<file path="src/rtl/complex_addsub_pipe_if.sv">
// Handshake and data bus of the complex add/subtract pipeline: operand side, result side,
// and the saturation counter controls.
interface complex_addsub_pipe_if #(
  parameter int unsigned WIDTH = 32,
  parameter int unsigned CNT_W = 16
);
  logic                    in_valid;
  logic                    in_ready;
  logic signed [WIDTH-1:0] a_real;
  logic signed [WIDTH-1:0] a_im;
  logic signed [WIDTH-1:0] b_real;
  logic signed [WIDTH-1:0] b_im;
  logic                    mode;
  logic                    scale;
  logic                    out_valid;
  logic                    out_ready;
  logic signed [WIDTH-1:0] c_real;
  logic signed [WIDTH-1:0] c_im;
  logic                    ovf;
  logic [CNT_W-1:0]        sat_count;
  logic                    sat_clear;

  modport master (
    output in_valid, a_real, a_im, b_real, b_im, mode, scale, out_ready, sat_clear,
    input  in_ready, out_valid, c_real, c_im, ovf, sat_count
  );

  modport slave (
    input  in_valid, a_real, a_im, b_real, b_im, mode, scale, out_ready, sat_clear,
    output in_ready, out_valid, c_real, c_im, ovf, sat_count
  );
endinterface

</file>
<file path="src/rtl/complex_addsub_pipe.sv">
// Two-stage valid/ready pipeline computing c = a +/- b on complex operands with
// optional halving, per-lane saturation, and a sticky count of saturated results.
module complex_addsub_pipe #(
  parameter int unsigned WIDTH = 32,
  parameter int unsigned CNT_W = 16
) (
  input logic                  clk,
  input logic                  rst_n,
  complex_addsub_pipe_if.slave bus
);
  localparam int unsigned EW = WIDTH + 1;
  localparam logic [WIDTH-1:0] MAX_V = {1'b0, {(WIDTH-1){1'b1}}};
  localparam logic [WIDTH-1:0] MIN_V = {1'b1, {(WIDTH-1){1'b0}}};

  logic                 s1_valid;
  logic                 s1_scale;
  logic signed [EW-1:0] s1_re;
  logic signed [EW-1:0] s1_im;

  logic                 s2_load_c;
  logic                 s1_load_c;
  logic signed [EW-1:0] re_sum_c;
  logic signed [EW-1:0] im_sum_c;
  logic [WIDTH-1:0]     re_res_c;
  logic [WIDTH-1:0]     im_res_c;
  logic                 re_ovf_c;
  logic                 im_ovf_c;

  // Reduce an exact WIDTH+1 lane value to WIDTH bits: {overflow, result}.
  function automatic logic [WIDTH:0] lane_finish(input logic signed [EW-1:0] s, input logic sc);
    logic [WIDTH:0] r;
    r = {1'b0, s[WIDTH:1]};
    if (!sc) begin
      if (s[WIDTH] != s[WIDTH-1]) r = {1'b1, (s[WIDTH] ? MIN_V : MAX_V)};
      else                        r = {1'b0, s[WIDTH-1:0]};
    end
    return r;
  endfunction

  // in_ready depends only on pipeline occupancy and out_ready.
  assign s2_load_c    = !bus.out_valid || bus.out_ready;
  assign s1_load_c    = !s1_valid || s2_load_c;
  assign bus.in_ready = s1_load_c;

  always_comb begin
    re_sum_c = bus.mode ? (EW'(bus.a_real) - EW'(bus.b_real)) : (EW'(bus.a_real) + EW'(bus.b_real));
    im_sum_c = bus.mode ? (EW'(bus.a_im)   - EW'(bus.b_im))   : (EW'(bus.a_im)   + EW'(bus.b_im));
  end

  always_comb begin
    {re_ovf_c, re_res_c} = lane_finish(s1_re, s1_scale);
    {im_ovf_c, im_res_c} = lane_finish(s1_im, s1_scale);
  end

  // Stage 1: exact sums; scale travels with the data.
  always_ff @(posedge clk or negedge rst_n) begin
    if (!rst_n) begin
      s1_valid <= 1'b0;
      s1_scale <= 1'b0;
      s1_re    <= '0;
      s1_im    <= '0;
    end else if (s1_load_c) begin
      s1_valid <= bus.in_valid;
      if (bus.in_valid) begin
        s1_scale <= bus.scale;
        s1_re    <= re_sum_c;
        s1_im    <= im_sum_c;
      end
    end
  end

  // Stage 2: result register; data only updates on a real load so outputs keep the last result.
  always_ff @(posedge clk or negedge rst_n) begin
    if (!rst_n) begin
      bus.out_valid <= 1'b0;
      bus.c_real    <= '0;
      bus.c_im      <= '0;
      bus.ovf       <= 1'b0;
    end else if (s2_load_c) begin
      bus.out_valid <= s1_valid;
      if (s1_valid) begin
        bus.c_real <= re_res_c;
        bus.c_im   <= im_res_c;
        bus.ovf    <= re_ovf_c | im_ovf_c;
      end
    end
  end

  // Saturating event counter; clear wins over increment.
  always_ff @(posedge clk or negedge rst_n) begin
    if (!rst_n) begin
      bus.sat_count <= '0;
    end else if (bus.sat_clear) begin
      bus.sat_count <= '0;
    end else if (bus.out_valid && bus.out_ready && bus.ovf && (bus.sat_count != '1)) begin
      bus.sat_count <= bus.sat_count + CNT_W'(1);
    end
  end
endmodule

</file>
<file path="src/flat_wrapper.sv">
// flat-port wrapper written by rule: the top's interface ports become plain ports
module complex_addsub_pipe_flat 
#(
  parameter int unsigned WIDTH = 32,
  parameter int unsigned CNT_W = 16
)
  (clk, rst_n, bus_in_valid, bus_a_real, bus_a_im, bus_b_real, bus_b_im, bus_mode, bus_scale, bus_out_ready, bus_sat_clear, bus_in_ready, bus_out_valid, bus_c_real, bus_c_im, bus_ovf, bus_sat_count);
  complex_addsub_pipe_if #(.WIDTH(WIDTH), .CNT_W(CNT_W)) bus_i ();
  input logic clk;
  input logic rst_n;
  input wire logic [$bits(bus_i.in_valid)-1:0] bus_in_valid;
  input wire logic [$bits(bus_i.a_real)-1:0] bus_a_real;
  input wire logic [$bits(bus_i.a_im)-1:0] bus_a_im;
  input wire logic [$bits(bus_i.b_real)-1:0] bus_b_real;
  input wire logic [$bits(bus_i.b_im)-1:0] bus_b_im;
  input wire logic [$bits(bus_i.mode)-1:0] bus_mode;
  input wire logic [$bits(bus_i.scale)-1:0] bus_scale;
  input wire logic [$bits(bus_i.out_ready)-1:0] bus_out_ready;
  input wire logic [$bits(bus_i.sat_clear)-1:0] bus_sat_clear;
  output wire logic [$bits(bus_i.in_ready)-1:0] bus_in_ready;
  output wire logic [$bits(bus_i.out_valid)-1:0] bus_out_valid;
  output wire logic [$bits(bus_i.c_real)-1:0] bus_c_real;
  output wire logic [$bits(bus_i.c_im)-1:0] bus_c_im;
  output wire logic [$bits(bus_i.ovf)-1:0] bus_ovf;
  output wire logic [$bits(bus_i.sat_count)-1:0] bus_sat_count;
  assign bus_i.in_valid = bus_in_valid;
  assign bus_i.a_real = bus_a_real;
  assign bus_i.a_im = bus_a_im;
  assign bus_i.b_real = bus_b_real;
  assign bus_i.b_im = bus_b_im;
  assign bus_i.mode = bus_mode;
  assign bus_i.scale = bus_scale;
  assign bus_i.out_ready = bus_out_ready;
  assign bus_i.sat_clear = bus_sat_clear;
  assign bus_in_ready = bus_i.in_ready;
  assign bus_out_valid = bus_i.out_valid;
  assign bus_c_real = bus_i.c_real;
  assign bus_c_im = bus_i.c_im;
  assign bus_ovf = bus_i.ovf;
  assign bus_sat_count = bus_i.sat_count;
  complex_addsub_pipe #(.WIDTH(WIDTH), .CNT_W(CNT_W)) u_core (.clk(clk), .rst_n(rst_n), .bus(bus_i));
endmodule
</file>
<file path="config.mk">
export PLATFORM = ihp-sg13g2
export DESIGN_NAME = complex_addsub_pipe_flat
export DESIGN_NICKNAME = d
export VERILOG_FILES = /design/src/rtl/complex_addsub_pipe_if.sv /design/src/rtl/complex_addsub_pipe.sv /design/src/flat_wrapper.sv
export SDC_FILE = /design/constraint.sdc
export NUM_CORES = 1
export LEC_CHECK = 0
export BUFFER_PORTS_ARGS = -buffer_cell sg13g2_buf_4
export CAP_MARGIN = 20
export CORE_ASPECT_RATIO = 1.1
export CORE_MARGIN = 20
export CORE_UTILIZATION = 64
export DETAILED_ROUTE_END_ITERATION = 8
export PLACE_DENSITY = 0.91
export SYNTH_ARGS = -nofsm -noshare
export SYNTH_HDL_FRONTEND = slang
export SYNTH_SLANG_ARGS = --single-unit
</file>
<file path="constraint.sdc">
create_clock -name clk -period 6.8 [get_ports clk]
set_clock_uncertainty 0.15 [all_clocks]
set_input_delay 0 -clock clk [delete_from_list [all_inputs] [get_ports clk]]
set_output_delay 0 -clock clk [all_outputs]
set_load 0.03 [all_outputs]
</file>
; Word level (Yosys, flattened, before mapping)
; Index checks and enable logic that the tools add are counted.
[word_totals]
register_bits = 150
input_bits = 135
out_inout_bits = 83
wordCells = 38
[op_classes]
addsub = 5
eq_ne = 3
n_mux = 10
n_bitwise = 1
n_reduce_logical = 10
[ops]
columns = op, count
row1 = $mux 33, 6
row2 = $add 32x32->33, 2
row3 = $sub 32x32->33, 2
row4 = $mux 32, 2
row5 = $mux 16, 2
row6 = $add 16x1->16 const B, 1
row7 = $ne 16x16->1 const B, 1
row8 = $reduce_and 2->1, 2
row9 = $logic_and 1x1->1, 3
row10 = $logic_not 1->1, 2
row11 = $logic_or 1x1->1, 2
row12 = $ne 1x1->1, 2
row13 = $reduce_bool 2->1, 1
row14 = $or 1x1->1, 1

; Longest topological paths before layout
; Gate-level depths: netlist (run 1).
[depth]
word_depth = 5
depth_mapped = 24
depth_no_buf = 18

; Worst setup path before layout (run 1)
; Ideal clock, no wire load.
[synth_path]
path_kind = input to register
startpoint = input bus_b_im[1]
endpoint = register u_core.s1_im[30]
setup_ns = 0.126
arrival_time_ns = 2.665
t_required_ns = 6.524
setup_slack_ns = 3.858
cell_stages = 23
n_path_buf = 5
path_cell_list = buf_8 or4_1 buf_4 o21ai_1 and3_1 buf_2 xor2_1 nand3_1 o21ai_1 a221oi_1 nand2_2 buf_8 a221oi_1 o21ai_1 nand4_1 a221oi_1 buf_2 nor4_1 nor4_2 nand3_1 o21ai_1 xnor2_1 o21ai_1
[synth_via]
elab_chain_len = 2
word_cells_on_any_way = 3
cone_classes = add/sub (2) / mux (1)
[synth_rtl]
columns = item, line
row1 = "start, declared", flat_wrapper.sv:15  ; input wire logic [$bits(bus_i.b_im)-1:0] bus_b_im;
row2 = $add 32x32->33 / $sub 32x32->33 (equally long branches), complex_addsub_pipe.sv:47  ; im_sum_c = bus.mode ? (EW'(bus.a_im) - EW'(bus.b_im)) : (EW'(bus.a_im) + EW'(bus.b_im));
row3 = $mux 33 *, complex_addsub_pipe.sv:47
row4 = "end signal, assigned", complex_addsub_pipe.sv:67  ; s1_im <= im_sum_c;
row5 = "end, declared", complex_addsub_pipe.sv:18  ; logic signed [EW-1:0] s1_im;
; Every way passes the cells marked *; elsewhere a longest branch is shown, timed or not.
; A chain may end at the register's enable or synchronous reset.

; Worst setup path in the final report (run 1)
[layout_path]
startpoint = input bus_a_im[0]
endpoint = register u_core.s1_im[31]
[layout_via]
elab_chain_len = 2
word_cells_on_any_way = 3
cone_classes = add/sub (2) / mux (1)
[layout_rtl]
columns = item, line
row1 = "start, declared", flat_wrapper.sv:13  ; input wire logic [$bits(bus_i.a_im)-1:0] bus_a_im;
row2 = $add 32x32->33 / $sub 32x32->33 (equally long branches), complex_addsub_pipe.sv:47
row3 = $mux 33 *, complex_addsub_pipe.sv:47
; Marks and branches as above.

==> impl_metrics.tcl, run 1 <==
set metrics [dict create \
    end_kind "flop" \
    power.share.combinational_pct 30.0 \
    final-max-slew-violation-count 0 \
    power.share.clock_pct 27.3 \
    setup_ws_ns 2.26 \
    status "finished with violations" \
    drive_gt1_share_pct 13.9 \
    cp_cell_sequence "dlygate4sd3_1 > buf_4 > nand2_2 > a21oi_1 > o21ai_1 > nor4_2 > a221oi_1 > o21ai_1 > a221oi_1 > nand2_2 > buf_1 > a221oi_1 > o21ai_1 > nand4_1 > a221oi_1 > nor4_1 > nor4_2 > nand4_1 > and4_1 > dlygate4sd3_1 > xnor2_1 > dlygate4sd3_1 > o21ai_1" \
    setup_violations 0 \
    core_area_mm2 0.0333 \
    crit_family "compound AO/OA/AOI/OAI gates" \
    yosysWarnings 1 \
    drc 0 \
    setup-tns-final_ns 0 \
    slowest_stage "a221oi_1" \
    num-nets-final 2155 \
    drtIter0Drc 1682 \
    diodes 0 \
    cellLeakagePower_nw 592 \
    synthTopCellsByArea "dfrbpq_1 (34%), xnor2_1 (10%), o21ai_1 (7.7%), a22oi_1 (6.9%), nand2_1 (5.2%)" \
    fin_crit_sh_pct 66.7 \
    route.vias.total 14400 \
    start_kind "input port" \
    antenna_found_initial 0 \
    syn-num-nets 1788 \
    finish.utilization_pct 86.2 \
    overflow 0 \
    die_area_mm2 0.0507 \
    portBuffers 217 \
    slew_headroom_pct 78.2 \
    synth_most_common_cell "o21ai_1" \
    path_clk_slew_ns 0.03 \
    ys_seq_area_share_pct 33.5 \
    drt-pass1-iter-count 5 \
    crit_start "bus_a_im[0]" \
    p_seq_share_pct 42.7 \
    final-hold-violation-count 0 \
    cts.sinks 150 \
    hpwl_mm 38.0 \
    start_util_pct 65.8 \
    postRouteAntennaNets 0 \
    hold_class "input port to flop" \
    fanout_violations 1 \
    tap_cells 0 \
    power_switching_mw 1.09 \
    clock.fmax_ghz 0.220 \
    grt_pass1_vias 13300 \
    dieWidth_um 216 \
    hp-start "bus_a_real[15]" \
    required_ns 6.89 \
    fp.dieH_um 234 \
    gp_congestion 0.583 \
    fin_crit_ns 4.54 \
    cts_buffers 49 \
    grt_pass1_wl_mm 94.9 \
    pwr_density_cell_mw_per_mm2 134 \
    arrival_ns 4.63 \
    dp_worst_setup_slack_ns 3.02 \
    cts_max_level 5 \
    cp_num_buf_inv 5 \
    worst_pin_slew_ns 0.546 \
    maxCapViolCount 0 \
    synthTopCellsByCount "o21ai_1 (186), xnor2_1 (157), nand2_1 (156)" \
    netlist_area_mm2 0.0219 \
    irDropWorstVdd_mv 2.40 \
    synth.distinct_cells 34 \
    r2r_end "u_core.s1_re[0]$_DFFE_PN0P_" \
    routedWlPerCell_um 30.4 \
    grt_max_degree 17 \
    cp_slowest_stage_delay_ns 0.47 \
    crit_type "input port to flop" \
    r2r_cells 12 \
    rows 50 \
    clock_latency_ns 0.38 \
    crit_fanout 6 \
    internal-power_mw 2.75 \
    vias_per_cell 7.10 \
    synthFlopType "dfrbpq_1" \
    r2r_start "u_core.bus.out_valid$_DFFE_PN0P_" \
    fin_hold_ws_ns 0.0209 \
    syn_area_per_cell_um2 13.3 \
    synth_top_area_cell "dfrbpq_1" \
    cts_buffer_depth 3 \
    rsz0062_at_grt "false" \
    cts_resized 0 \
    hold_depth 6 \
    grt.total_usage_pct 16.0 \
    cts_root_buf "buf_8" \
    whs_endpoint "u_core.s1_re[15]$_DFFE_PN0P_" \
    io_pins 218 \
    drt-total-wl_mm 61.8 \
    yosysTopAreaCellShare_pct 33.5 \
    netlist_instances 1653 \
    synth_seq_cells 150 \
    cts_tree "built" \
    switching_share_pct 28.4 \
    area_growth_pct 30.9 \
    rrSetupSlack_ns 4.30 \
    violations "fanout limit" \
]
[what timing repair did]
item	CTS	global route
setup buffers	0	0
hold buffers	168	0
setup endpoints to repair	0	0
endpoints found under the hold margin	110	0
[final cells by class]
class	count	area [um2]
multi-input combinational	1200	12400
timing repair buffer	499	6720
clock inverter	10	54.4
clock buffer	49	1500
sequential	150	7350
fill	1039	4610
inverter	120	653
[worst max path at each step]
stage / to / slack [ns] / cells past startpoint
4_1_cts: u_core.s1_im[31]$_DFFE_PN0P_ / 2.75 / 23
2_1_floorplan: u_core.s1_im[30]$_DFFE_PN0P_ / 3.86 / 23
3_5_place_dp: u_core.s1_im[30]$_DFFE_PN0P_ / 3.02 / 21
3_3_place_gp: u_core.s1_im[30]$_DFFE_PN0P_ / 3.22 / 21
5_1_grt: u_core.s1_im[31]$_DFFE_PN0P_ / 2.08 / 23
6_report: u_core.s1_im[31]$_DFFE_PN0P_ / 2.26 / 23
[through the flow]
stage          instances  instance area [um2]  power, mW
2_1_floorplan       1653                21900       2.19
3_3_place_gp        1801                24400       2.50
3_5_place_dp        1801                24400       2.55
4_1_cts             2028                28700       3.75
5_1_grt             2028                28700       3.97
6_report            2028                28700       3.84
[cell usage in the layout (no fill, tap or decap), types with 16 or more instances in the layout]
cell type	count
inv_1	130
a21oi_1	67
nand4_1	27
a221oi_1	27
nand2b_1	35
buf_8	33
and2_1	27
buf_1	114
buf_4	217
nor2_1	112
dlygate4sd3_1	168
nor4_1	18
nor2b_1	30
xnor2_1	157
nor3_1	33
xor2_1	50
nand2_1	156
a22oi_1	140
buf_16	16
o21ai_1	186
nand3_1	38
or2_1	24
dfrbpq_1	150
[flip-flops by register name, summed over array words and instances (netlist names)]
register and flops:
u_core.bus.c_im 32, u_core.bus.c_real 32, u_core.bus.out_valid 1, u_core.bus.ovf 1
u_core.bus.sat_count 16, u_core.s1_im 33, u_core.s1_re 33, u_core.s1_scale 1
u_core.s1_valid 1
[cells by family (layout without fill, tap and decap cells)]
family	count (synthesis)	in the layout	share of synthesized area, %
AOI/OAI and AO/OA	436	436	20.1
xor gates and xnor gates	207	207	13.7
buffers and inverters	303	678	9.89
DFF	150	150	33.5
muxes	10	10	0.828
and+or+nand+nor	547	547	21.9
[power by group through the flow]
stage	Combinational [mW]	Sequential, mW	Clock, mW
final	1.15	1.64	1.05
after global routing	1.23	1.66	1.08
after CTS	1.09	1.63	1.03
after detailed placement	0.918	1.63	0
after global placement	0.885	1.62	0
after floorplan	0.481	1.71	0
[worst reg2reg max path, stage by stage (launching register included)]
cell,delay [ns]
dfrbpq_1,0.21
nand3b_1,0.18
nand2_1,0.17
buf_1,0.19
buf_1,0.22
buf_1,0.18
buf_1,0.16
buf_1,0.16
buf_1,0.17
buf_1,0.17
buf_1,0.20
nand2_1,0.09
o21ai_1,0.09
[metal layers]
| metal | wire [um] | vias up | global-route usage, % | share of wire, % |
|---|---|---|---|---|
| Metal1 | - | 6467 | - | - |
| Metal2 | 31600 | 6751 | 44.9 | 51 |
| Metal4 | 7560 | 31 | 2.42 | 12 |
| Metal5 | 186 | - | 0 | 0.30 |
| Metal3 | 22500 | 1147 | 20.0 | 36 |
Power figures use the tool's default switching activity.
==> run 2, diff against run 1 <==
- CORE_UTILIZATION: 64 -> 59
- PLACE_DENSITY: 0.91 -> 0.85
- clock period: 6.8 -> 4.65 ns (I/O delays scaled with it)
==> run 2 against run 1 <==
- the flow still finishes with violations (fanout limit)
- wire length decreased by 14%
- utilization decreased by 6.6 points
- cell area about the same
- count of clock-buffer cells in the layout unchanged
- non-clock buffer count unchanged
- combinational power increased by 40%
- flip-flop and latch count unchanged
- critical endpoint unchanged
- largest cell class unchanged
==> impl_metrics.tcl, run 2 (synthesized netlist as in run 1, its figures left out) <==
set metrics [dict create \
    io_pins 218 \
    slew_headroom_pct 79.9 \
    final-hold-violation-count 0 \
    power_switching_mw 1.47 \
    switching_share_pct 26.8 \
    cts_root_buf "buf_8" \
    irDropWorstVdd_mv 4.12 \
    num-nets-final 2155 \
    end_kind "flop" \
    drive_gt1_share_pct 13.9 \
    dp_cells 1803 \
    power.share.clock_pct 27.4 \
    maxCapViolCount 0 \
    required_ns 4.73 \
    arrival_ns 4.29 \
    power.share.combinational_pct 29.4 \
    postRouteAntennaNets 0 \
    final-max-slew-violation-count 0 \
    cp_slowest_stage_delay_ns 0.40 \
    diodes 0 \
    tap_cells 0 \
    cellLeakagePower_nw 726 \
    final_common_cell "buf_4" \
    start_util_pct 60.8 \
    clock_latency_ns 0.37 \
    overflow 0 \
    mostFrequentLayoutCells "buf_4 (217), o21ai_1 (186), dlygate4sd3_1 (165)" \
    status "finished with violations" \
    path_clk_slew_ns 0.03 \
    die_area_mm2 0.0542 \
    fp.dieH_um 242 \
    cts_buffers 49 \
    grt_pass1_wl_mm 83.6 \
    slowest_stage "dlygate4sd3_1" \
    crit_fanout 8 \
    grt_pass1_vias 12700 \
    setup_ws_ns 0.440 \
    area_growth_pct 30.7 \
    portBuffers 217 \
    clock.fmax_ghz 0.238 \
    hpwl_mm 36.8 \
    rsz0062_at_grt "false" \
    cts_buffer_depth 3 \
    drtIter0Drc 978 \
    route.vias.total 13100 \
    hold_class "input port to flop" \
    fanout_violations 1 \
    routedWlPerCell_um 26.0 \
    rows 52 \
    setup_violations 0 \
    finalNonFillerCells 2028 \
    dieWidth_um 224 \
    cp_cell_sequence "dlygate4sd3_1 > buf_4 > nand2_2 > a21oi_1 > o21ai_1 > nor4_2 > a221oi_1 > o21ai_1 > a221oi_1 > nand2_2 > buf_1 > a221oi_1 > o21ai_1 > nand4_1 > a221oi_1 > buf_2 > o21ai_1 > o21ai_1 > nand4_1 > and4_1 > dlygate4sd3_1 > xnor2_1 > dlygate4sd3_1 > o21ai_1" \
    grt.total_usage_pct 12.8 \
    fin_crit_sh_pct 90.5 \
    setup-tns-final_ns 0 \
    drt-total-wl_mm 52.8 \
    cts_tree "built" \
    cts.sinks 150 \
    start_kind "input port" \
    core_area_mm2 0.0360 \
    crit_type "input port to flop" \
    drc 0 \
    dp_worst_setup_slack_ns 0.997 \
    reg_top3 "u_core.s1_im (33), u_core.s1_re (33)" \
    vias_per_cell 6.46 \
    grt_max_degree 17 \
    antenna_found_initial 0 \
    p_seq_share_pct 43.3 \
    pwr_density_cell_mw_per_mm2 191 \
    gp_congestion 0.562 \
    crit_top_cell "o21ai_1" \
    fin_crit_ns 4.21 \
    cts_max_level 5 \
    drt-pass1-iter-count 7 \
    worst_pin_slew_ns 0.504 \
    violations "fanout limit" \
    internal-power_mw 4.01 \
    rrSetupSlack_ns 2.64 \
]
[run 2: changes by cell type in the layout (fill, tap and decap cells not counted), sizes merged]
cell         change
buf              +3
dlygate4sd3      -3
[run 2: layout make-up]
class,instances,area (um2)
fill,1430,7380
clock inverter,10,54.4
clock buffer,49,1500
multi-input combinational,1200,12400
inverter,120,653
timing repair buffer,499,6700
sequential,150,7350
[run 2: worst paths after layout]
path | from | endpoint | cells after the start
hold / removal | bus_b_im[3] | u_core.s1_im[4]$_DFFE_PN0P_ | 7
setup / recovery | bus_a_im[0] | u_core.s1_im[31]$_DFFE_PN0P_ | 24
setup reg to reg | u_core.bus.out_valid$_DFFE_PN0P_ | u_core.s1_re[2]$_DFFE_PN0P_ | 9
hold reg to reg | u_core.bus.c_im[31]$_DFFE_PN0P_ | u_core.bus.c_im[31]$_DFFE_PN0P_ | 2
min in group asynchronous | rst_n | u_core.bus.sat_count[13]$_DFFE_PN0P_ | 2
max in group asynchronous | rst_n | u_core.bus.c_im[12]$_DFFE_PN0P_ | 7
[run 2: layer usage]
layer / share of wire [%] / up-vias / routed length (um) / global-route usage (%)
Metal1: - / 6468 / - / -
Metal2: 55 / 6040 / 29100 / 35.7
Metal3: 38 / 599 / 20200 / 16.9
Metal4: 6.6 / 2 / 3490 / 0.851
Metal5: 0.019 / - / 10 / 0
[run 2: power by group through the flow]
stage          Clock, mW  Sequential [mW]  Combinational, mW
4_1_cts             1.50             2.37               1.57
5_1_grt             1.57             2.40               1.74
3_5_place_dp           0             2.38               1.33
6_report            1.50             2.37               1.61
3_3_place_gp           0             2.37               1.30
2_1_floorplan          0             2.50              0.703
[run 2: metrics by stage]
stage | power (mW) | utilization, % | instance area, um2 | hold WS, ns
2_1_floorplan | 3.20 | - | 21900 | -0.0532
3_3_place_gp | 3.66 | 67.7 | 24400 | -0.00831
3_5_place_dp | 3.70 | 67.7 | 24400 | -0.00728
4_1_cts | 5.43 | 79.5 | 28700 | 0.00179
5_1_grt | 5.71 | 79.5 | 28700 | 0.00608
6_report | 5.49 | 79.5 | 28700 | 0.0266
[run 2: what timing repair did]
action                                  4_1_cts  5_1_grt
endpoints found under the setup margin        0        1
gates resized for setup                       0        0
hold endpoints to repair                     96        0
setup buffers                                 0        1
hold buffers                                165        0
[run 2: critical path: cells and delay by family]
kind                      cells  cell delay (ns)
xor gates and xnor gates      1             0.11
and+or+nand+nor               6             0.93
AOI/OAI and AO/OA            11             1.65
buffers and inverters         6             1.58
==> run 3, diff against run 2 <==
- PLACE_DENSITY: 0.85 -> not set
- PLACE_DENSITY_LB_ADDON: not set -> 0.15
==> run 3 against run 2 <==
- the run still ends with fanout limit unresolved
- count of clock-buffer cells in the layout unchanged
- die area unchanged
- setup slack better by 0.15 ns
- final cell count down 0.20%
- largest cell class unchanged
- global-route usage down 0.55 points
- utilization down 0.14 points
- non-clock buffer count down 4
- wire length down 4.7%
- sequential share of layout area about the same
- via count down 3.4%
- highest routed layer unchanged
- register-to-register slack worse by 0.12 ns
- critical path depth down 3
==> impl_metrics.tcl, run 3 (synthesized netlist as in run 1, its figures left out) <==
set metrics [dict create \
    status "finished with violations" \
    violations "fanout limit" \
    diodes 0 \
    wl_metal4_mm 2.65 \
    rrSetupSlack_ns 2.52 \
    final_common_cell "buf_4" \
    setup_ws_ns 0.592 \
    r2r_end "u_core.s1_im[32]$_DFFE_PN0P_" \
    cts_tree "built" \
    slowest_stage "nor3_1" \
    routedLengthmetal2_mm 27.4 \
    place_area_mm2 0.0244 \
    drt-pass1-iter-count 5 \
    setup_violations 0 \
    drt-total-wl_mm 50.3 \
    tap_cells 0 \
    dieWidth_um 224 \
    mostFrequentLayoutCells "buf_4 (217), o21ai_1 (186), dlygate4sd3_1 (163)" \
    antenna_found_initial 0 \
    clock.fmax_ghz 0.246 \
    fin_area_mm2 0.0286 \
    power.share.clock_pct 27.3 \
    cts_buffers 49 \
    r2r_start "u_core.bus.out_valid$_DFFE_PN0P_" \
    grt_pass1_vias 12300 \
    hp-start "bus_b_im[26]" \
    cp_cell_sequence "buf_4 > or4_1 > nor4_2 > nand4_1 > nor3_1 > xnor2_1 > a21o_1 > o21ai_1 > nor2b_1 > a21o_1 > nor2_1 > nand2_1 > a221oi_1 > nor4_1 > nor4_2 > nand4_1 > and4_1 > o21ai_1 > dlygate4sd3_1 > a22oi_1 > dlygate4sd3_1" \
    io_pins 218 \
    setup-tns-final_ns 0 \
    fanout_violations 1 \
    portBuffers 217 \
    cts_root_buf "buf_8" \
    vias_per_cell 6.26 \
    power_switching_mw 1.45 \
    hold_class "input port to flop" \
    crit_start "bus_b_real[1]" \
    fin_crit_sh_pct 87.3 \
    route.vias.total 12700 \
    p_seq_share_pct 43.7 \
    rsz0062_at_grt "false" \
    arrival_ns 4.15 \
    required_ns 4.74 \
    grt_max_degree 17 \
    pwr_density_cell_mw_per_mm2 191 \
    slew_headroom_pct 78.9 \
    cp_slowest_stage_delay_ns 0.50 \
    finish.utilization_pct 79.4 \
    total_power_mw 5.46 \
    crit_type "input port to flop" \
    reg_top3 "u_core.s1_im (33), u_core.s1_re (33)" \
    routedWlPerCell_um 24.9 \
    cts_buffer_depth 3 \
    core_area_mm2 0.0360 \
    cellLeakagePower_nw 724 \
    final-max-slew-violation-count 0 \
    wl_metal3_mm 20.3 \
    area_growth_pct 30.5 \
    dp_worst_setup_slack_ns 0.935 \
    internal-power_mw 4.01 \
    final-hold-violation-count 0 \
    rows 52 \
    fin_crit_ns 4.06 \
    irDropWorstVdd_mv 3.72 \
    finalNonFillerCells 2024 \
    grt.total_usage_pct 12.2 \
    grt_pass1_wl_mm 80.1 \
    path_clk_slew_ns 0.03 \
    power.share.combinational_pct 29.1 \
    hpwl_mm 36.9 \
    switching_share_pct 26.5 \
    end_kind "flop" \
    cts.sinks 150 \
    gp_congestion 0.575 \
    fp.dieH_um 242 \
    cp-endpoint "u_core.s1_re[32]$_DFFE_PN0P_" \
    clock_latency_ns 0.37 \
    maxCapViolCount 0 \
    cts_resized 0 \
    overflow 0 \
    start_util_pct 60.8 \
    num-nets-final 2151 \
    worst_pin_slew_ns 0.530 \
    drive_gt1_share_pct 13.9 \
    cts_max_level 5 \
    fin_hold_ws_ns 0.0320 \
    dp_cells 1802 \
    start_kind "input port" \
    r2r_cells 10 \
    crit_fanout 8 \
    drc 0 \
    postRouteAntennaNets 0 \
    drtIter0Drc 857 \
    die_area_mm2 0.0542 \
]
==> run 3: worst min path at each step <==
stage	cells past startpoint	endpoint
2_1_floorplan	0	u_core.bus.c_im[0]$_DFFE_PN0P_
3_3_place_gp	2	u_core.bus.sat_count[15]$_DFFE_PN0P_
3_5_place_dp	2	u_core.bus.sat_count[15]$_DFFE_PN0P_
4_1_cts	6	u_core.s1_re[15]$_DFFE_PN0P_
5_1_grt	3	u_core.bus.sat_count[14]$_DFFE_PN0P_
6_report	6	u_core.s1_im[26]$_DFFE_PN0P_
==> run 3: worst max-delay path: cells and delay by family <==
family | cells | cell delay, ns
simple gates | 11 | 2.34
buf+inv | 3 | 0.87
compound gates | 6 | 0.82
xor+xnor | 1 | 0.14
==> run 3: power by group through the flow <==
stage	sequential [mW]	clock (mW)	combinational, mW
floorplan	2.50	0	0.703
global placement	2.38	0	1.29
detailed placement	2.39	0	1.32
CTS	2.38	1.50	1.55
global route	2.41	1.57	1.71
finish	2.38	1.49	1.59
==> run 3: area by class of cell <==
type                       instances  area, um2
fill                            1474       7430
clock inverter                    10       54.4
timing repair buffer             495       6650
inverter                         120        653
sequential                       150       7350
clock buffer                      49       1500
multi-input combinational       1200      12400
==> run 3: repair_timing <==
| item | CTS | global route |
|---|---|---|
| hold buffers | 163 | 0 |
| setup buffers | 0 | 0 |
| hold endpoints to repair | 105 | 0 |
| setup endpoints to repair | 0 | 0 |
==> run 3: metal layers <==
layer	share of wire (%)	track usage [%]
Metal2	54	33.1
Metal3	40	17.3
Metal4	5.3	0.425
Metal5	0.0060	0
